==> src/rtl/lane_request_sequencer.sv <==
// Lane request front end: sensor sync, per-lane debounce, sticky pending, round-robin one-hot grants.
// Optional emergency override is compiled in when LRS_EMERGENCY_EN is defined.
module lane_request_sequencer #(
  parameter int DEB_TICKS   = 3,
  parameter int GREEN_TICKS = 10,
  parameter int GAP_TICKS   = 2
) (
  input  logic       clk,
  input  logic       rst,
  input  logic       clk_div,
  input  logic [5:0] sensor,
`ifdef LRS_EMERGENCY_EN
  input  logic       emerg,
  input  logic [2:0] emerg_sel,
`endif
  output logic [5:0] L_out,
  output logic [5:0] pending,
  output logic       busy
);

  typedef enum logic [1:0] {
    IDLE  = 2'd0,
    GRANT = 2'd1,
    GAP   = 2'd2
  } state_t;

  localparam logic [3:0] DEB_MAX   = 4'(DEB_TICKS);
  localparam logic [7:0] GREEN_MAX = 8'(GREEN_TICKS);
  localparam logic [7:0] GAP_MAX   = 8'(GAP_TICKS);

  logic [5:0] sync1_r;
  logic [5:0] sync2_r;
  logic [3:0] deb_cnt_r [6];
  logic [5:0] pending_r;
  logic [5:0] set_s;
  logic [5:0] clr_s;
  logic [2:0] grant_idx_s;
  logic [5:0] grant_mask_s;
  logic       emerg_act_s;
  state_t     state_r;
  logic [5:0] l_out_r;
  logic       busy_r;
  logic [7:0] hold_cnt_r;
  logic [7:0] gap_cnt_r;
  logic [2:0] last_idx_r;
`ifdef LRS_EMERGENCY_EN
  logic       emerg_d_r;
  logic       emerg_ok_s;
`endif

  // Round-robin search: first requesting lane after last, wrapping modulo 6.
  function automatic logic [2:0] pick_next(input logic [5:0] req, input logic [2:0] last);
    logic [2:0] idx;
    logic [2:0] sel;
    sel = 3'd0;
    for (int k = 6; k >= 1; k--) begin
      idx = 3'((int'(last) + k) % 6);
      if (req[idx]) begin
        sel = idx;
      end
    end
    return sel;
  endfunction

  // Two-flop synchroniser for the asynchronous detector inputs.
  always_ff @(posedge clk or posedge rst) begin
    if (rst) begin
      sync1_r <= 6'd0;
      sync2_r <= 6'd0;
    end else begin
      sync1_r <= sensor;
      sync2_r <= sync1_r;
    end
  end

  // Debounce counters: count high ticks, saturate, clear on any low cycle.
  always_ff @(posedge clk or posedge rst) begin
    if (rst) begin
      for (int i = 0; i < 6; i++) begin
        deb_cnt_r[i] <= 4'd0;
      end
    end else begin
      for (int i = 0; i < 6; i++) begin
        if (!sync2_r[i]) begin
          deb_cnt_r[i] <= 4'd0;
        end else if (clk_div && (deb_cnt_r[i] != DEB_MAX)) begin
          deb_cnt_r[i] <= deb_cnt_r[i] + 4'd1;
        end else begin
          deb_cnt_r[i] <= deb_cnt_r[i];
        end
      end
    end
  end

  // Qualification pulse only on the tick that reaches DEB_MAX, so a held input fires once.
  always_comb begin
    set_s = 6'd0;
    for (int i = 0; i < 6; i++) begin
      set_s[i] = sync2_r[i] & clk_div & (deb_cnt_r[i] == (DEB_MAX - 4'd1));
    end
  end

  assign grant_idx_s  = pick_next(pending_r, last_idx_r);
  assign grant_mask_s = 6'b000001 << grant_idx_s;

`ifdef LRS_EMERGENCY_EN
  assign emerg_ok_s  = (emerg_sel <= 3'd5);
  assign emerg_act_s = emerg;
`else
  assign emerg_act_s = 1'b0;
`endif

  // Pending clear source: emergency lane or the lane being granted from IDLE.
  always_comb begin
    clr_s = 6'd0;
`ifdef LRS_EMERGENCY_EN
    if (emerg && emerg_ok_s) begin
      clr_s = 6'b000001 << emerg_sel;
    end else
`endif
    if (!emerg_act_s && (state_r == IDLE) && (|pending_r)) begin
      clr_s = grant_mask_s;
    end else begin
      clr_s = 6'd0;
    end
  end

  // Sticky pending latch; a same-cycle clear beats a set.
  always_ff @(posedge clk or posedge rst) begin
    if (rst) begin
      pending_r <= 6'd0;
    end else begin
      pending_r <= (pending_r | set_s) & ~clr_s;
    end
  end

  // Grant FSM with hold and gap timers; all outputs registered.
  always_ff @(posedge clk or posedge rst) begin
    if (rst) begin
      state_r    <= IDLE;
      l_out_r    <= 6'd0;
      busy_r     <= 1'b0;
      hold_cnt_r <= 8'd0;
      gap_cnt_r  <= 8'd0;
      last_idx_r <= 3'd5;
`ifdef LRS_EMERGENCY_EN
      emerg_d_r  <= 1'b0;
`endif
    end else begin
`ifdef LRS_EMERGENCY_EN
      emerg_d_r <= emerg;
      if (emerg) begin
        state_r    <= GRANT;
        busy_r     <= 1'b1;
        hold_cnt_r <= GREEN_MAX;
        l_out_r    <= emerg_ok_s ? (6'b000001 << emerg_sel) : 6'd0;
      end else if (emerg_d_r) begin
        l_out_r <= 6'd0;
        if (GAP_TICKS > 0) begin
          state_r   <= GAP;
          gap_cnt_r <= GAP_MAX;
          busy_r    <= 1'b1;
        end else begin
          state_r <= IDLE;
          busy_r  <= 1'b0;
        end
      end else
`endif
      begin
        case (state_r)
          IDLE: begin
            if (|pending_r) begin
              state_r    <= GRANT;
              l_out_r    <= grant_mask_s;
              last_idx_r <= grant_idx_s;
              hold_cnt_r <= GREEN_MAX;
              busy_r     <= 1'b1;
            end
          end
          GRANT: begin
            if (clk_div) begin
              hold_cnt_r <= hold_cnt_r - 8'd1;
              if (hold_cnt_r == 8'd1) begin
                l_out_r <= 6'd0;
                if (GAP_TICKS > 0) begin
                  state_r   <= GAP;
                  gap_cnt_r <= GAP_MAX;
                end else begin
                  state_r <= IDLE;
                  busy_r  <= 1'b0;
                end
              end
            end
          end
          GAP: begin
            if (clk_div) begin
              gap_cnt_r <= gap_cnt_r - 8'd1;
              if (gap_cnt_r == 8'd1) begin
                state_r <= IDLE;
                busy_r  <= 1'b0;
              end
            end
          end
          default: begin
            state_r <= IDLE;
            l_out_r <= 6'd0;
            busy_r  <= 1'b0;
          end
        endcase
      end
    end
  end

  assign L_out   = l_out_r;
  assign pending = pending_r;
  assign busy    = busy_r;

endmodule
==> config.mk <==
export PLATFORM = ihp-sg13g2
export DESIGN_NAME = lane_request_sequencer
export DESIGN_NICKNAME = d
export VERILOG_FILES = /design/src/rtl/lane_request_sequencer.sv
export SDC_FILE = /design/constraint.sdc
export NUM_CORES = 1
export LEC_CHECK = 0
export BUFFER_PORTS_ARGS = -buffer_cell sg13g2_buf_2
export CAP_MARGIN = 10
export CORE_MARGIN = 20
export CORE_UTILIZATION = 48
export DETAILED_ROUTE_END_ITERATION = 7
export PLACE_DENSITY_LB_ADDON = 0.15
export SLEW_MARGIN = 20
export SYNTH_ARGS = -nofsm -noshare
export SYNTH_HDL_FRONTEND = slang
export SYNTH_SLANG_ARGS = --single-unit
==> constraint.sdc <==
create_clock -name clk -period 2.3 [get_ports clk]
set_input_delay 0.345 -clock clk [delete_from_list [all_inputs] [get_ports clk]]
set_output_delay 0.345 -clock clk [all_outputs]
set_load 0.005 [all_outputs]
# == Word level (Yosys, flattened, before mapping) ==
# Cells that the tools add are included.
# totals
wordCells,155
inputBits,9
register_bits,70
# op_classes
n_bitwise,17
shifts,1
n_div,6
n_reduce_logical,17
eq_ne,27
order_cmp,6
add_sub_neg,14
mux,52
# ops
op,n
"32-bit by 4-bit modulo with 32-bit output, second input constant",6
4-bit two-way mux,12
8-bit two-way mux,5
8-bit one-hot mux with 2 select lines,2
"4-bit by 1-bit adder with 4-bit output, second input constant",6
"4-bit by 2-bit equality test with 1-bit output, second input constant",6
"3-bit by 4-bit less-than comparator with 1-bit output, second input constant",6
6-bit two-way mux,4
"4-bit by 2-bit != test with 1-bit output, second input constant",6
1-bit binary-select mux with 3-bit select,6
3-bit two-way mux,6
6-bit one-hot mux with 3 select lines,1
"8-bit by 1-bit equality test with 1-bit output, second input constant",2
"8-bit by 1-bit subtractor with 8-bit output, second input constant",2
"2-bit by 1-bit != test with 1-bit output, second input constant",7
"3-bit by 3-bit adder with 4-bit output, second input constant",3
1-bit bitwise AND,12
4-bit AND reduction,3
2-bit two-way mux,5
1-bit two-way mux,9
"3-bit by 2-bit adder with 4-bit output, second input constant",2
"2-bit != test, second input constant",4
1-bit logical AND,7
6-bit bitwise AND,1
other kinds (15),17

# == Logic depth before layout (Yosys ltp) ==
# Gate-level depths: netlist of the first run.
# depth
word_depth,14
depth_mapped,10
ltp_nobuf,7

# == Least setup slack after synthesis of the first run ==
# No wires, ideal clock.
# synth_path
path_type,reg2reg
start,register last_idx_r[0]
end,register l_out_r[5] (netlist: L_out[5])
n_path_buf,2
setup_ps,117
period_less_slack_ps,1375
t_required_ps,2183
slack_ps,925
stages_incl_launch_ff,10
t_arrival_ps,1259
path_cell_list,dfrbpq_1 -> buf_16 -> mux2_1 -> mux2_1 -> nand2b_1 -> a221oi_1 -> and4_1 -> or2_2 -> buf_8 -> a21o_1
# synth_via
elab_chain_cells,13
# synth_rtl
item,line_no,rtl
start: declaration,45,logic [2:0] last_idx_r;
start signal: assignment,175,last_idx_r <= grant_idx_s;
3-bit by 3-bit adder with 4-bit output,57,idx = 3'((int'(last) + k) % 6);
32-bit by 4-bit modulo with 32-bit output,57,
1-bit binary-select mux with 3-bit select,58,if (req[idx]) begin
1-bit two-way mux (implied by the code),58,
3-bit two-way mux (5 in series),58,
3-bit two-way mux (*),58,
1-bit by 3-bit << shifter with 6-bit output (*),104,assign grant_mask_s = 6'b000001 << grant_idx_s;
6-bit two-way mux (*),172,if (|pending_r) begin
6-bit one-hot mux with 3 select lines (*),170,case (state_r)
end signal: assignment,174,l_out_r <= grant_mask_s;
end: declaration,41,logic [5:0] l_out_r;
# Every way passes the cells marked *; elsewhere a longest branch is shown, timed or not. The select of a mux whose other input is x is not followed.
# A chain may end at the register's enable or synchronous reset.

# == Worst setup path after layout of the first run ==
# layout_path
start,register last_idx_r[0]
end,register l_out_r[1] (netlist: L_out[1])
# Same word-level chain as after synthesis.

==> impl_metrics.env, run 1 <==
export IMPL_run_status="finished, violations left"
export IMPL_violations="fanout limit"
export IMPL_multiInputGateArea_mm2=0.00299
export IMPL_totalWireLength_um=11300
export IMPL_finalHoldViolCount=0
export IMPL_leading_cell_type_by_number_of_instances_after_synthesis="dfrbpq_1"
export IMPL_yosysTopAreaCell="dfrbpq_1"
export IMPL_die_area_mm2=0.0253
export IMPL_num_fill_cells=749
export IMPL_floorplan_rows=30
export IMPL_yosys_area_top_type_share_pct=50.4
export IMPL_static_leakage_power_nw=415
export IMPL_maxClockFrequency_mhz=581
export IMPL_groute_usage_overall_pct=6.26
export IMPL_worst_setup_path_end_kind="flop"
export IMPL_timing_max_transition_violations_final=0
export IMPL_antennaDiodeCount=0
export IMPL_crit_cells=9
export IMPL_syn_num_nets=422
export IMPL_core_mm2=0.0134
export IMPL_cap_violations=0
export IMPL_initial_core_utilization_pct=50.7
export IMPL_fin_setup_tns_ps=0
export IMPL_path_buf_inv=2
export IMPL_hold_crit_depth=1
export IMPL_synthesis_instances=413
export IMPL_timing_clock_skew_ps=3.91
export IMPL_drv_fanout=1
export IMPL_cpMostUsedCell="buf_1"
export IMPL_io_buffers=21
export IMPL_criticalPathCategory="reg -> reg"
export IMPL_synthTopCellsByArea="dfrbpq_1, o21ai_1, nor2_1"
export IMPL_max_vdd_ir_drop_mv=5.15
export IMPL_clock_sink_count=70
export IMPL_cts_buffer_depth=2
export IMPL_antenna_found_initial=0
export IMPL_ys_seq_area_share_pct=50.4
export IMPL_vias=3039
export IMPL_timing_critical_path_fanout_max=7
export IMPL_tightestPinTransition_ps=363
export IMPL_seqCellArea_mm2=0.00343
export IMPL_ys_seq_elements=70
export IMPL_required_ps=2510
export IMPL_setup_slack_after_layout_ps=579
export IMPL_cts_inserted_buffers=17
export IMPL_synth_distinct_cells=34
export IMPL_final_antenna_net_count=0
export IMPL_gr_total_overflow=0
export IMPL_avg_vias_per_cell=6.40
export IMPL_postCtsSetupRepairBufs=0
export IMPL_powerDensity_mw_per_mm2=378
export IMPL_max_slew_margin_pct=85.5
export IMPL_cts_hold_fix_buffers=0
export IMPL_r2r_depth=9
export IMPL_setup_violations=0
export IMPL_drt_first_iter_violations=141
export IMPL_critical_path_slowest_cell="dfrbpq_1"
export IMPL_cp_arrival_ps=1930
export IMPL_max_stage_delay_ps=240
export IMPL_nets=476
export IMPL_tritoncts="built"
export IMPL_worst_r2r_setup_slack_ps=580
export IMPL_start_kind="flop"
export IMPL_via_count_of_the_first_global_routing_pass=3070
export IMPL_ys_top_cells_by_count="dfrbpq_1, nor2_1, nand2_1"
export IMPL_synth_main_ff_cell="dfrbpq_1"
export IMPL_rsz_0062_raised_after_global_routing="no"
export IMPL_crit_chain="buf_1 > buf_1 > nor2b_1 > a22oi_1 > nand4_1 > a221oi_1 > and4_1 > or2_2 > a21o_1"
export IMPL_post_synth_instance_area_mm2=0.00681
export IMPL_top_cell_family_by_delay_on_the_critical_path="simple AND/OR/NAND/NOR gates"
export IMPL_post_route_drc_count=0
export IMPL_finalWeightedCongestion=0.496
export IMPL_grt_start_max_net_pins=17
export IMPL_floorplan_die_height_um=159
export IMPL_pre_repair_dr_iteration_count=4
export IMPL_num_io_pins=22
export IMPL_period_utilisation_layout_pct=74.8
export IMPL_timing_final_crit_period_ps=1720
export IMPL_post_cts_gate_resize_count=0
export IMPL_htree_levels=4
export IMPL_clk_latency_ps=330
export IMPL_global_route_wire_length_before_repair_um=18600
export IMPL_dieWidth_um=159
export IMPL_dpl_worst_slack_ps=626
export IMPL_cts_root_buffer_cell="buf_4"
export IMPL_ys_warnings_count=1
export IMPL_area_growth_syn_to_layout_pct=8.82
export IMPL_detailed_place_hpwl_um=8400
export IMPL_tapCellCount=0
export IMPL_hold_path_class="in -> reg"
export IMPL_synth_avg_cell_area_um2=16.5
export IMPL_routed_wire_length_per_instance_um=23.8
export IMPL_drive_above_1_share_pct=9.47
export IMPL_clkTransAtPathRegs_ps=30
-- final cells by class --
type / count / area share [%]
Sequential cell: 70 / 46.3
Multi-Input combinational cell: 304 / 40.3
Timing Repair Buffer: 53 / 5.83
Clock buffer: 17 / 5.29
Inverter: 21 / 1.54
Clock inverter: 10 / 0.734
-- per-stage QoR --
| stage | power (mW) | instance area [µm²] | hold slack, ps | cells | utilization [%] |
|---|---|---|---|---|---|
| 2_1_floorplan | 1.90 | 6810 | 184 | 413 | - |
| 3_3_place_gp | 1.94 | 6970 | 184 | 448 | 51.8 |
| 3_5_place_dp | 1.95 | 6970 | 184 | 448 | 51.8 |
| 4_1_cts | 2.82 | 7410 | 83.4 | 475 | 55.1 |
| 5_1_grt | 2.90 | 7410 | 68.9 | 475 | 55.1 |
| 6_report | 2.80 | 7410 | 99.8 | 475 | 55.1 |
-- registers in the layout, summed over array words and instances (netlist names) --
register and flops:
deb_cnt_r 24, last_idx_r 3, sync1_r 6, L_out 6, gap_cnt_r 8, busy 1
hold_cnt_r 8, pending 6, sync2_r 6, state_r 2
-- per-layer routing --
metal / global-route usage [%] / wire, µm
Metal4: 0 / 336
Metal2: 15.5 / 5900
Metal3: 10.1 / 5060
Metal5: 0 / 0
-- worst paths after layout --
kind                                from            to
max                        last_idx_r[0]      L_out[1]
min                            sensor[3]    sync1_r[3]
max reg2reg                last_idx_r[0]      L_out[1]
min reg2reg                   sync1_r[0]    sync2_r[0]
max in group asynchronous            rst    sync1_r[4]
min in group asynchronous            rst  gap_cnt_r[3]
-- cell families (layout without fill, tap and decap cells) --
kind of cell / after synthesis / after routing / share of synthesized area (%)
flops: 70 / 70 / 50.4
buf+inv: 39 / 101 / 5.75
compound gates: 88 / 88 / 12.7
xor+xnor: 15 / 15 / 3.20
mux: 10 / 10 / 2.66
simple gates: 191 / 191 / 25.3
-- report_power, final --
group / switching, mW / internal [mW] / total (mW)
registers: 0.0440 / 1.71 / 1.75
logic: 0.0933 / 0.0815 / 0.175
clock network: 0.335 / 0.537 / 0.872
total: 0.472 / 2.33 / 2.80
-- layout by cell type (no fill, tap or decap) --
master,synthesis,final
nor4_2,1,1
and2_1,23,23
nand3_1,13,13
o21ai_1,33,33
nor2_1,35,35
nor4_1,5,5
inv_1,21,31
a22oi_1,22,22
buf_8,3,16
xor2_1,4,4
nand3b_1,2,2
buf_4,2,2
nor2_2,2,2
a221oi_1,1,1
or4_1,3,3
and4_1,4,4
nand2b_1,13,13
dfrbpq_1,70,70
nand4_1,13,13
buf_1,7,30
mux2_1,10,10
nor2b_1,23,23
or2_1,3,3
nand2_1,34,34
xnor2_1,11,11
a21o_1,7,7
or3_1,3,3
nor2b_2,1,1
a21oi_1,25,25
and3_1,1,1
or2_2,1,1
buf_2,4,22
nor3_1,11,11
Note: power is estimated with default switching activity, not from simulation.
==> run 2: changes to the inputs <==
==> constraint.sdc (replaced) <==
create_clock -name clk -period 1.5 [get_ports clk]
set_input_delay 0.225 -clock clk [delete_from_list [all_inputs] [get_ports clk]]
set_output_delay 0.225 -clock clk [all_outputs]
set_load 0.005 [all_outputs]
==> run 2 against run 1 <==
Net effect: the run still ends with fanout limit unresolved; sequential cell count stayed put; routed wire length is 3.7% higher; hold slack better by 45 ps; clock skew is 5.7 ps higher; critical endpoint is now L_out[5]; largest power group unchanged.
==> impl_metrics.env, run 2 (same netlist as run 1, synthesis figures left out) <==
export IMPL_finalWeightedCongestion=0.492
export IMPL_detailed_place_hpwl_um=8720
export IMPL_max_flop_register="deb_cnt_r"
export IMPL_timing_final_crit_period_ps=1500
export IMPL_reg_largest_list="deb_cnt_r: 24 flops, gap_cnt_r: 8 flops, hold_cnt_r: 8 flops"
export IMPL_antenna_found_initial=0
export IMPL_cts_inserted_buffers=17
export IMPL_criticalPathCategory="reg -> reg"
export IMPL_cp_arrival_ps=1720
export IMPL_setup_violations=0
export IMPL_routed_wire_length_per_instance_um=22.7
export IMPL_tightestPinTransition_ps=215
export IMPL_clkPwrFrac_pct=31.0
export IMPL_io_buffers=21
export IMPL_comb_power_share_pct=6.5
export IMPL_core_mm2=0.0134
export IMPL_cap_violations=0
export IMPL_htree_levels=4
export IMPL_area_growth_syn_to_layout_pct=15.7
export IMPL_floorplan_rows=30
export IMPL_avg_vias_per_cell=6.21
export IMPL_num_fill_cells=749
export IMPL_initial_core_utilization_pct=50.7
export IMPL_cts_root_buffer_cell="buf_4"
export IMPL_vias=3209
export IMPL_hold_path_class="in -> async"
export IMPL_clk_latency_ps=340
export IMPL_tritoncts="built"
export IMPL_global_route_wire_length_before_repair_um=18900
export IMPL_totalWireLength_um=11700
export IMPL_timing_clock_skew_ps=9.61
export IMPL_clock_sink_count=70
export IMPL_maxClockFrequency_mhz=668
export IMPL_antennaDiodeCount=0
export IMPL_multiInputGateArea_mm2=0.00302
export IMPL_timing_critical_path_fanout_max=6
export IMPL_run_status="finished, violations left"
export IMPL_commonest_non_fill_non_tap_cell_in_the_layout="dfrbpq_1"
export IMPL_period_utilisation_layout_pct=99.8
export IMPL_groute_usage_overall_pct=6.40
export IMPL_timing_max_transition_violations_final=0
export IMPL_cts_buffer_depth=2
export IMPL_post_route_util_pct=58.6
export IMPL_tapCellCount=0
export IMPL_largest_reg_flops=24
export IMPL_floorplan_die_height_um=159
export IMPL_seqCellArea_mm2=0.00344
export IMPL_max_vdd_ir_drop_mv=4.63
export IMPL_gr_total_overflow=0
export IMPL_most_used_cells_in_the_layout_excluding_fill_and_tap_cells="dfrbpq_1, buf_1, nor2_1"
export IMPL_worst_r2r_setup_slack_ps=3
export IMPL_drt_first_iter_violations=120
export IMPL_dieWidth_um=159
export IMPL_via_count_of_the_first_global_routing_pass=3182
export IMPL_die_area_mm2=0.0253
export IMPL_rsz_0062_raised_after_global_routing="yes"
export IMPL_final_antenna_net_count=0
export IMPL_drive_above_1_share_pct=13.9
export IMPL_internal_power_mw=3.58
export IMPL_worst_setup_path_end_kind="flop"
export IMPL_num_io_pins=22
export IMPL_finalHoldViolCount=0
export IMPL_drv_fanout=1
export IMPL_max_slew_margin_pct=91.4
export IMPL_nets=518
export IMPL_required_ps=1720
export IMPL_power_net_switching_uw=731
export IMPL_fin_setup_tns_ps=0
export IMPL_static_leakage_power_nw=386
export IMPL_start_kind="flop"
export IMPL_post_route_drc_count=0
export IMPL_net_sw_share_pct=16.9
export IMPL_clkTransAtPathRegs_ps=30
export IMPL_r2r_depth=8
export IMPL_powerDensity_mw_per_mm2=547
export IMPL_grt_start_max_net_pins=17
export IMPL_violations="fanout limit"
export IMPL_share_seq_of_total_power_pct=62.5
export IMPL_pre_repair_dr_iteration_count=4
[run 2: path summary, 6_finish.rpt]
check                         startpoint          to
setup / recovery           last_idx_r[0]    L_out[5]
hold / removal                       rst  sync1_r[0]
setup reg to reg           last_idx_r[0]    L_out[5]
hold reg to reg               sync1_r[2]  sync2_r[2]
max in group asynchronous            rst  pending[0]
min in group clk              sync1_r[2]  sync2_r[2]
[run 2: per-layer routing]
layer	GRT usage, %	up-vias	routed length [µm]
Metal1	-	1693	-
Metal2	16.5	1453	6420
Metal3	9.46	63	4890
Metal4	0.569	0	405
Metal5	0	-	0
[run 2: metrics by stage]
step | area [µm²] | total power, mW | hold WS, ps | worst slack (ps) | cells
2_1_floorplan | 6810 | 2.91 | 184 | 125 | 413
3_3_place_gp | 7200 | 2.98 | 185 | 33.1 | 475
3_5_place_dp | 7200 | 2.99 | 184 | -42.4 | 475
4_1_cts | 7750 | 4.34 | 130 | 0.387 | 508
5_1_grt | 7880 | 4.47 | 127 | -64.7 | 517
6_report | 7880 | 4.32 | 145 | 2.91 | 517
[run 2: power by group through the flow]
stage / registers [mW] / clock network (mW) / logic [mW]
global placement: 2.72 / 0 / 0.259
global route: 2.71 / 1.44 / 0.312
floorplan: 2.70 / 0 / 0.213
finish: 2.70 / 1.34 / 0.279
CTS: 2.70 / 1.37 / 0.278
detailed placement: 2.72 / 0 / 0.267
[run 2: final cells by class]
type | instances | share of cell area, %
timing repair buffer | 95 | 10.9
clock inverter | 10 | 0.690
clock buffer | 17 | 4.97
sequential | 70 | 43.6
multi-input combinational | 304 | 38.4
inverter | 21 | 1.50
[run 2: what timing repair did]
| item | 4_1_cts | 5_1_grt |
|---|---|---|
| setup buffers | 0 | 9 |
| pin swaps | 2 | 20 |
| endpoints found under the hold margin | 6 | 0 |
| gates cloned | 0 | 0 |
| resized for setup | 2 | 18 |
| setup endpoints to repair | 12 | 14 |
| hold buffers | 6 | 0 |
[run 2: worst max-delay path, cell delays in order (launching register included)]
cell      delay (ps)
dfrbpq_2         200
buf_2            110
and2_2           110
a22oi_1          120
nand4_1          160
a221oi_1         210
and4_1           230
or2_2            130
a21o_1           110
==> run 3: changes to the inputs <==
--- a/config.mk
+++ b/config.mk
@@ -5,12 +5,14 @@
 export SDC_FILE = /design/constraint.sdc
 export NUM_CORES = 1
 export LEC_CHECK = 0
+export ABC_AREA = 1
 export BUFFER_PORTS_ARGS = -buffer_cell sg13g2_buf_2
 export CAP_MARGIN = 10
 export CORE_MARGIN = 20
 export CORE_UTILIZATION = 48
 export DETAILED_ROUTE_END_ITERATION = 7
 export PLACE_DENSITY_LB_ADDON = 0.15
+export RECOVER_POWER = 25
 export SLEW_MARGIN = 20
 export SYNTH_ARGS = -nofsm -noshare
 export SYNTH_HDL_FRONTEND = slang
==> run 3 against run 2 <==
Net effect: first-iteration DRC count up 11%; power rose by 64%; die area is 5.5% lower; utilization grew 1.9 points; clock power about the same; highest routed layer unchanged; critical path type unchanged; largest power group unchanged; sequential cell count unchanged; routed wire length is 9.3% lower; the run ends with fanout limit, setup timing unresolved; global-route usage is 0.052 points lower; synthesized cell count up 1.7%; via count is 7.4% lower; non-clock buffer count fell by 13.
==> impl_metrics.env, run 3 <==
export IMPL_run_status="finished, violations left"
export IMPL_violations="fanout limit, setup timing"
export IMPL_max_vdd_ir_drop_mv=37.0
export IMPL_drv_fanout=1
export IMPL_gr_total_overflow=0
export IMPL_timing_final_crit_period_ps=1560
export IMPL_ys_seq_elements=70
export IMPL_timing_clock_skew_ps=13.6
export IMPL_tritoncts="built"
export IMPL_commonest_non_fill_non_tap_cell_in_the_layout="inv_1"
export IMPL_fin_hold_ws_ps=192
export IMPL_totalWireLength_um=10600
export IMPL_cp_arrival_ps=1790
export IMPL_hold_crit_depth=0
export IMPL_start_kind="flop"
export IMPL_period_utilisation_layout_pct=104
export IMPL_criticalPathCategory="reg -> reg"
export IMPL_ys_top_cells_by_count="dfrbpq_1, nand2_1, inv_1"
export IMPL_tightestPinTransition_ps=223
export IMPL_post_synth_instance_area_mm2=0.00631
export IMPL_finalHoldViolCount=0
export IMPL_initial_core_utilization_pct=50.4
export IMPL_post_layout_nonfiller_instances=526
export IMPL_most_used_cells_in_the_layout_excluding_fill_and_tap_cells="inv_1, dfrbpq_1, nand2_1"
export IMPL_grt_start_max_net_pins=17
export IMPL_ys_seq_area_share_pct=54.4
export IMPL_global_route_wire_length_before_repair_um=17200
export IMPL_routed_wire_length_per_instance_um=20.2
export IMPL_antenna_found_initial=0
export IMPL_hold_path_class="reg -> reg"
export IMPL_floorplan_rows=29
export IMPL_die_area_mm2=0.0239
export IMPL_maxClockFrequency_mhz=639
export IMPL_setup_slack_after_layout_ps=-64.3
export IMPL_avg_vias_per_cell=5.65
export IMPL_cts_buffer_depth=2
export IMPL_pre_repair_dr_iteration_count=4
export IMPL_timing_max_transition_violations_final=0
export IMPL_r2r_depth=16
export IMPL_drive_above_1_share_pct=21.7
export IMPL_yosysTopAreaCell="dfrbpq_1"
export IMPL_syn_num_nets=429
export IMPL_setup_violations=5
export IMPL_largest_reg_flops=24
export IMPL_antennaDiodeCount=0
export IMPL_cts_inserted_buffers=17
export IMPL_area_growth_syn_to_layout_pct=20.1
export IMPL_place_inst=474
export IMPL_regToRegStartpoint="last_idx_r[0]"
export IMPL_num_io_pins=22
export IMPL_synthesis_instances=420
export IMPL_via_count_of_the_first_global_routing_pass=2964
export IMPL_clk_latency_ps=340
export IMPL_groute_usage_overall_pct=6.35
export IMPL_synth_distinct_cells=29
export IMPL_detailed_place_hpwl_um=7980
export IMPL_cp_startpoint="last_idx_r[0]"
export IMPL_worst_setup_path_end_kind="flop"
export IMPL_final_antenna_net_count=0
export IMPL_post_route_drc_count=0
export IMPL_dieWidth_um=155
export IMPL_powerDensity_mw_per_mm2=935
export IMPL_vias=2970
export IMPL_nets=527
export IMPL_max_flop_register="deb_cnt_r"
export IMPL_tapCellCount=0
export IMPL_clock_sink_count=70
export IMPL_floorplan_die_height_um=155
export IMPL_reg_largest_list="deb_cnt_r: 24 flops, gap_cnt_r: 8 flops, hold_cnt_r: 8 flops"
export IMPL_cap_violations=0
export IMPL_drt_first_iter_violations=133
export IMPL_synth_main_ff_cell="dfrbpq_1"
export IMPL_synth_avg_cell_area_um2=15.0
export IMPL_finalWeightedCongestion=0.486
export IMPL_htree_levels=4
export IMPL_cts_root_buffer_cell="buf_4"
export IMPL_static_leakage_power_nw=346
export IMPL_io_buffers=21
export IMPL_rsz_0062_raised_after_global_routing="yes"
export IMPL_timing_critical_path_to="L_out[4]"
export IMPL_max_slew_margin_pct=91.1
export IMPL_ys_warnings_count=1
export IMPL_core_mm2=0.0125
export IMPL_clkTransAtPathRegs_ps=30
export IMPL_yosys_area_top_type_share_pct=54.4
export IMPL_crit_reg2reg_capture="L_out[4]"
export IMPL_timing_critical_path_fanout_max=8
export IMPL_synthTopCellsByArea="dfrbpq_1, nand2_1, o21ai_1"
export IMPL_required_ps=1730
export IMPL_worst_r2r_setup_slack_ps=-60
run 3: changes by cell type after synthesis, sizes merged, moves of 9 or more:
cell / previous run / this run
inv: 21 / 72
nand2: 34 / 81
buf: 18 / 3
nand4: 13 / 3
nor2b: 24 / 15
nor2: 37 / 52
mux2: 10 / 0
xnor2: 11 / 0
o21ai: 33 / 42
and2: 23 / 2
nand2b: 13 / 3
a22oi: 22 / 3
run 3: area by class of cell:
type,count,area (µm²)
clock buffer,17,392
multi-input combinational,275,2530
inverter,72,430
timing repair buffer,82,729
sequential,70,3440
fill,688,4950
clock inverter,10,54.4
run 3: how the worst min path moves through the flow:
stage,start,endpoint
global placement,sync1_r[3],sync2_r[3]
finish,sync1_r[0],sync2_r[0]
global route,sync1_r[0],sync2_r[0]
detailed placement,sync1_r[3],sync2_r[3]
CTS,rst,L_out[1]
floorplan,sync1_r[0],sync2_r[0]
run 3: timing repair:
action / CTS / global route
setup buffers: 12 / 12
gates resized for setup: 6 / 37
hold buffers: 6 / 0
pin swaps: 11 / 27
endpoints found under the setup margin: 10 / 19
hold endpoints to repair: 6 / 0
cloned: 0 / 0
run 3: kinds of logic after synthesis:
family | Yosys count | share of synthesized area (%)
compound gates | 83 | 12.7
flops | 70 | 54.4
xor+xnor | 1 | 0.230
buf+inv | 75 | 7.02
simple gates | 191 | 25.7
run 3: stage by stage:
| stage | TNS [ps] | utilization [%] | total power, mW | area [µm²] | setup slack (ps) |
|---|---|---|---|---|---|
| floorplan | 0 | - | 4.65 | 6310 | 109 |
| detailed placement | -261 | 53.9 | 5.35 | 6750 | -71.0 |
| CTS | -36.8 | 59.1 | 6.85 | 7400 | -28.4 |
| global placement | -38.3 | 53.9 | 5.29 | 6750 | -31.0 |
| finish | -181 | 60.5 | 7.08 | 7580 | -64.3 |
| global route | -1350 | 60.5 | 7.51 | 7580 | -162 |
run 3: critical path, cell delays in order (launching register included):
cell      delay, ps
dfrbpq_2        200
buf_8            90
inv_8            30
nand3_1         110
nand2_2          70
nand2_2          70
nand2_2          50
nand2_2          60
and2_1           80
o21ai_1          90
nand2_1          80
nand3_1          60
nand2_2          80
nor2_2           90
nand3_1         150
buf_1           110
nand2_2          30
run 3: metal layers:
metal	share of wire (%)	routed length, µm	global-route usage, %	vias to the layer above
Metal5	0	0	0	-
Metal4	4.3	454	0	0
Metal3	43	4530	9.60	55
Metal2	53	5640	16.6	1301
Metal1	-	-	-	1614
run 3: power by group:
group / switching (mW) / internal [mW] / total [mW]
Combinational: 1.44 / 1.01 / 2.45
Clock: 0.518 / 0.823 / 1.34
Sequential: 0.221 / 3.07 / 3.30
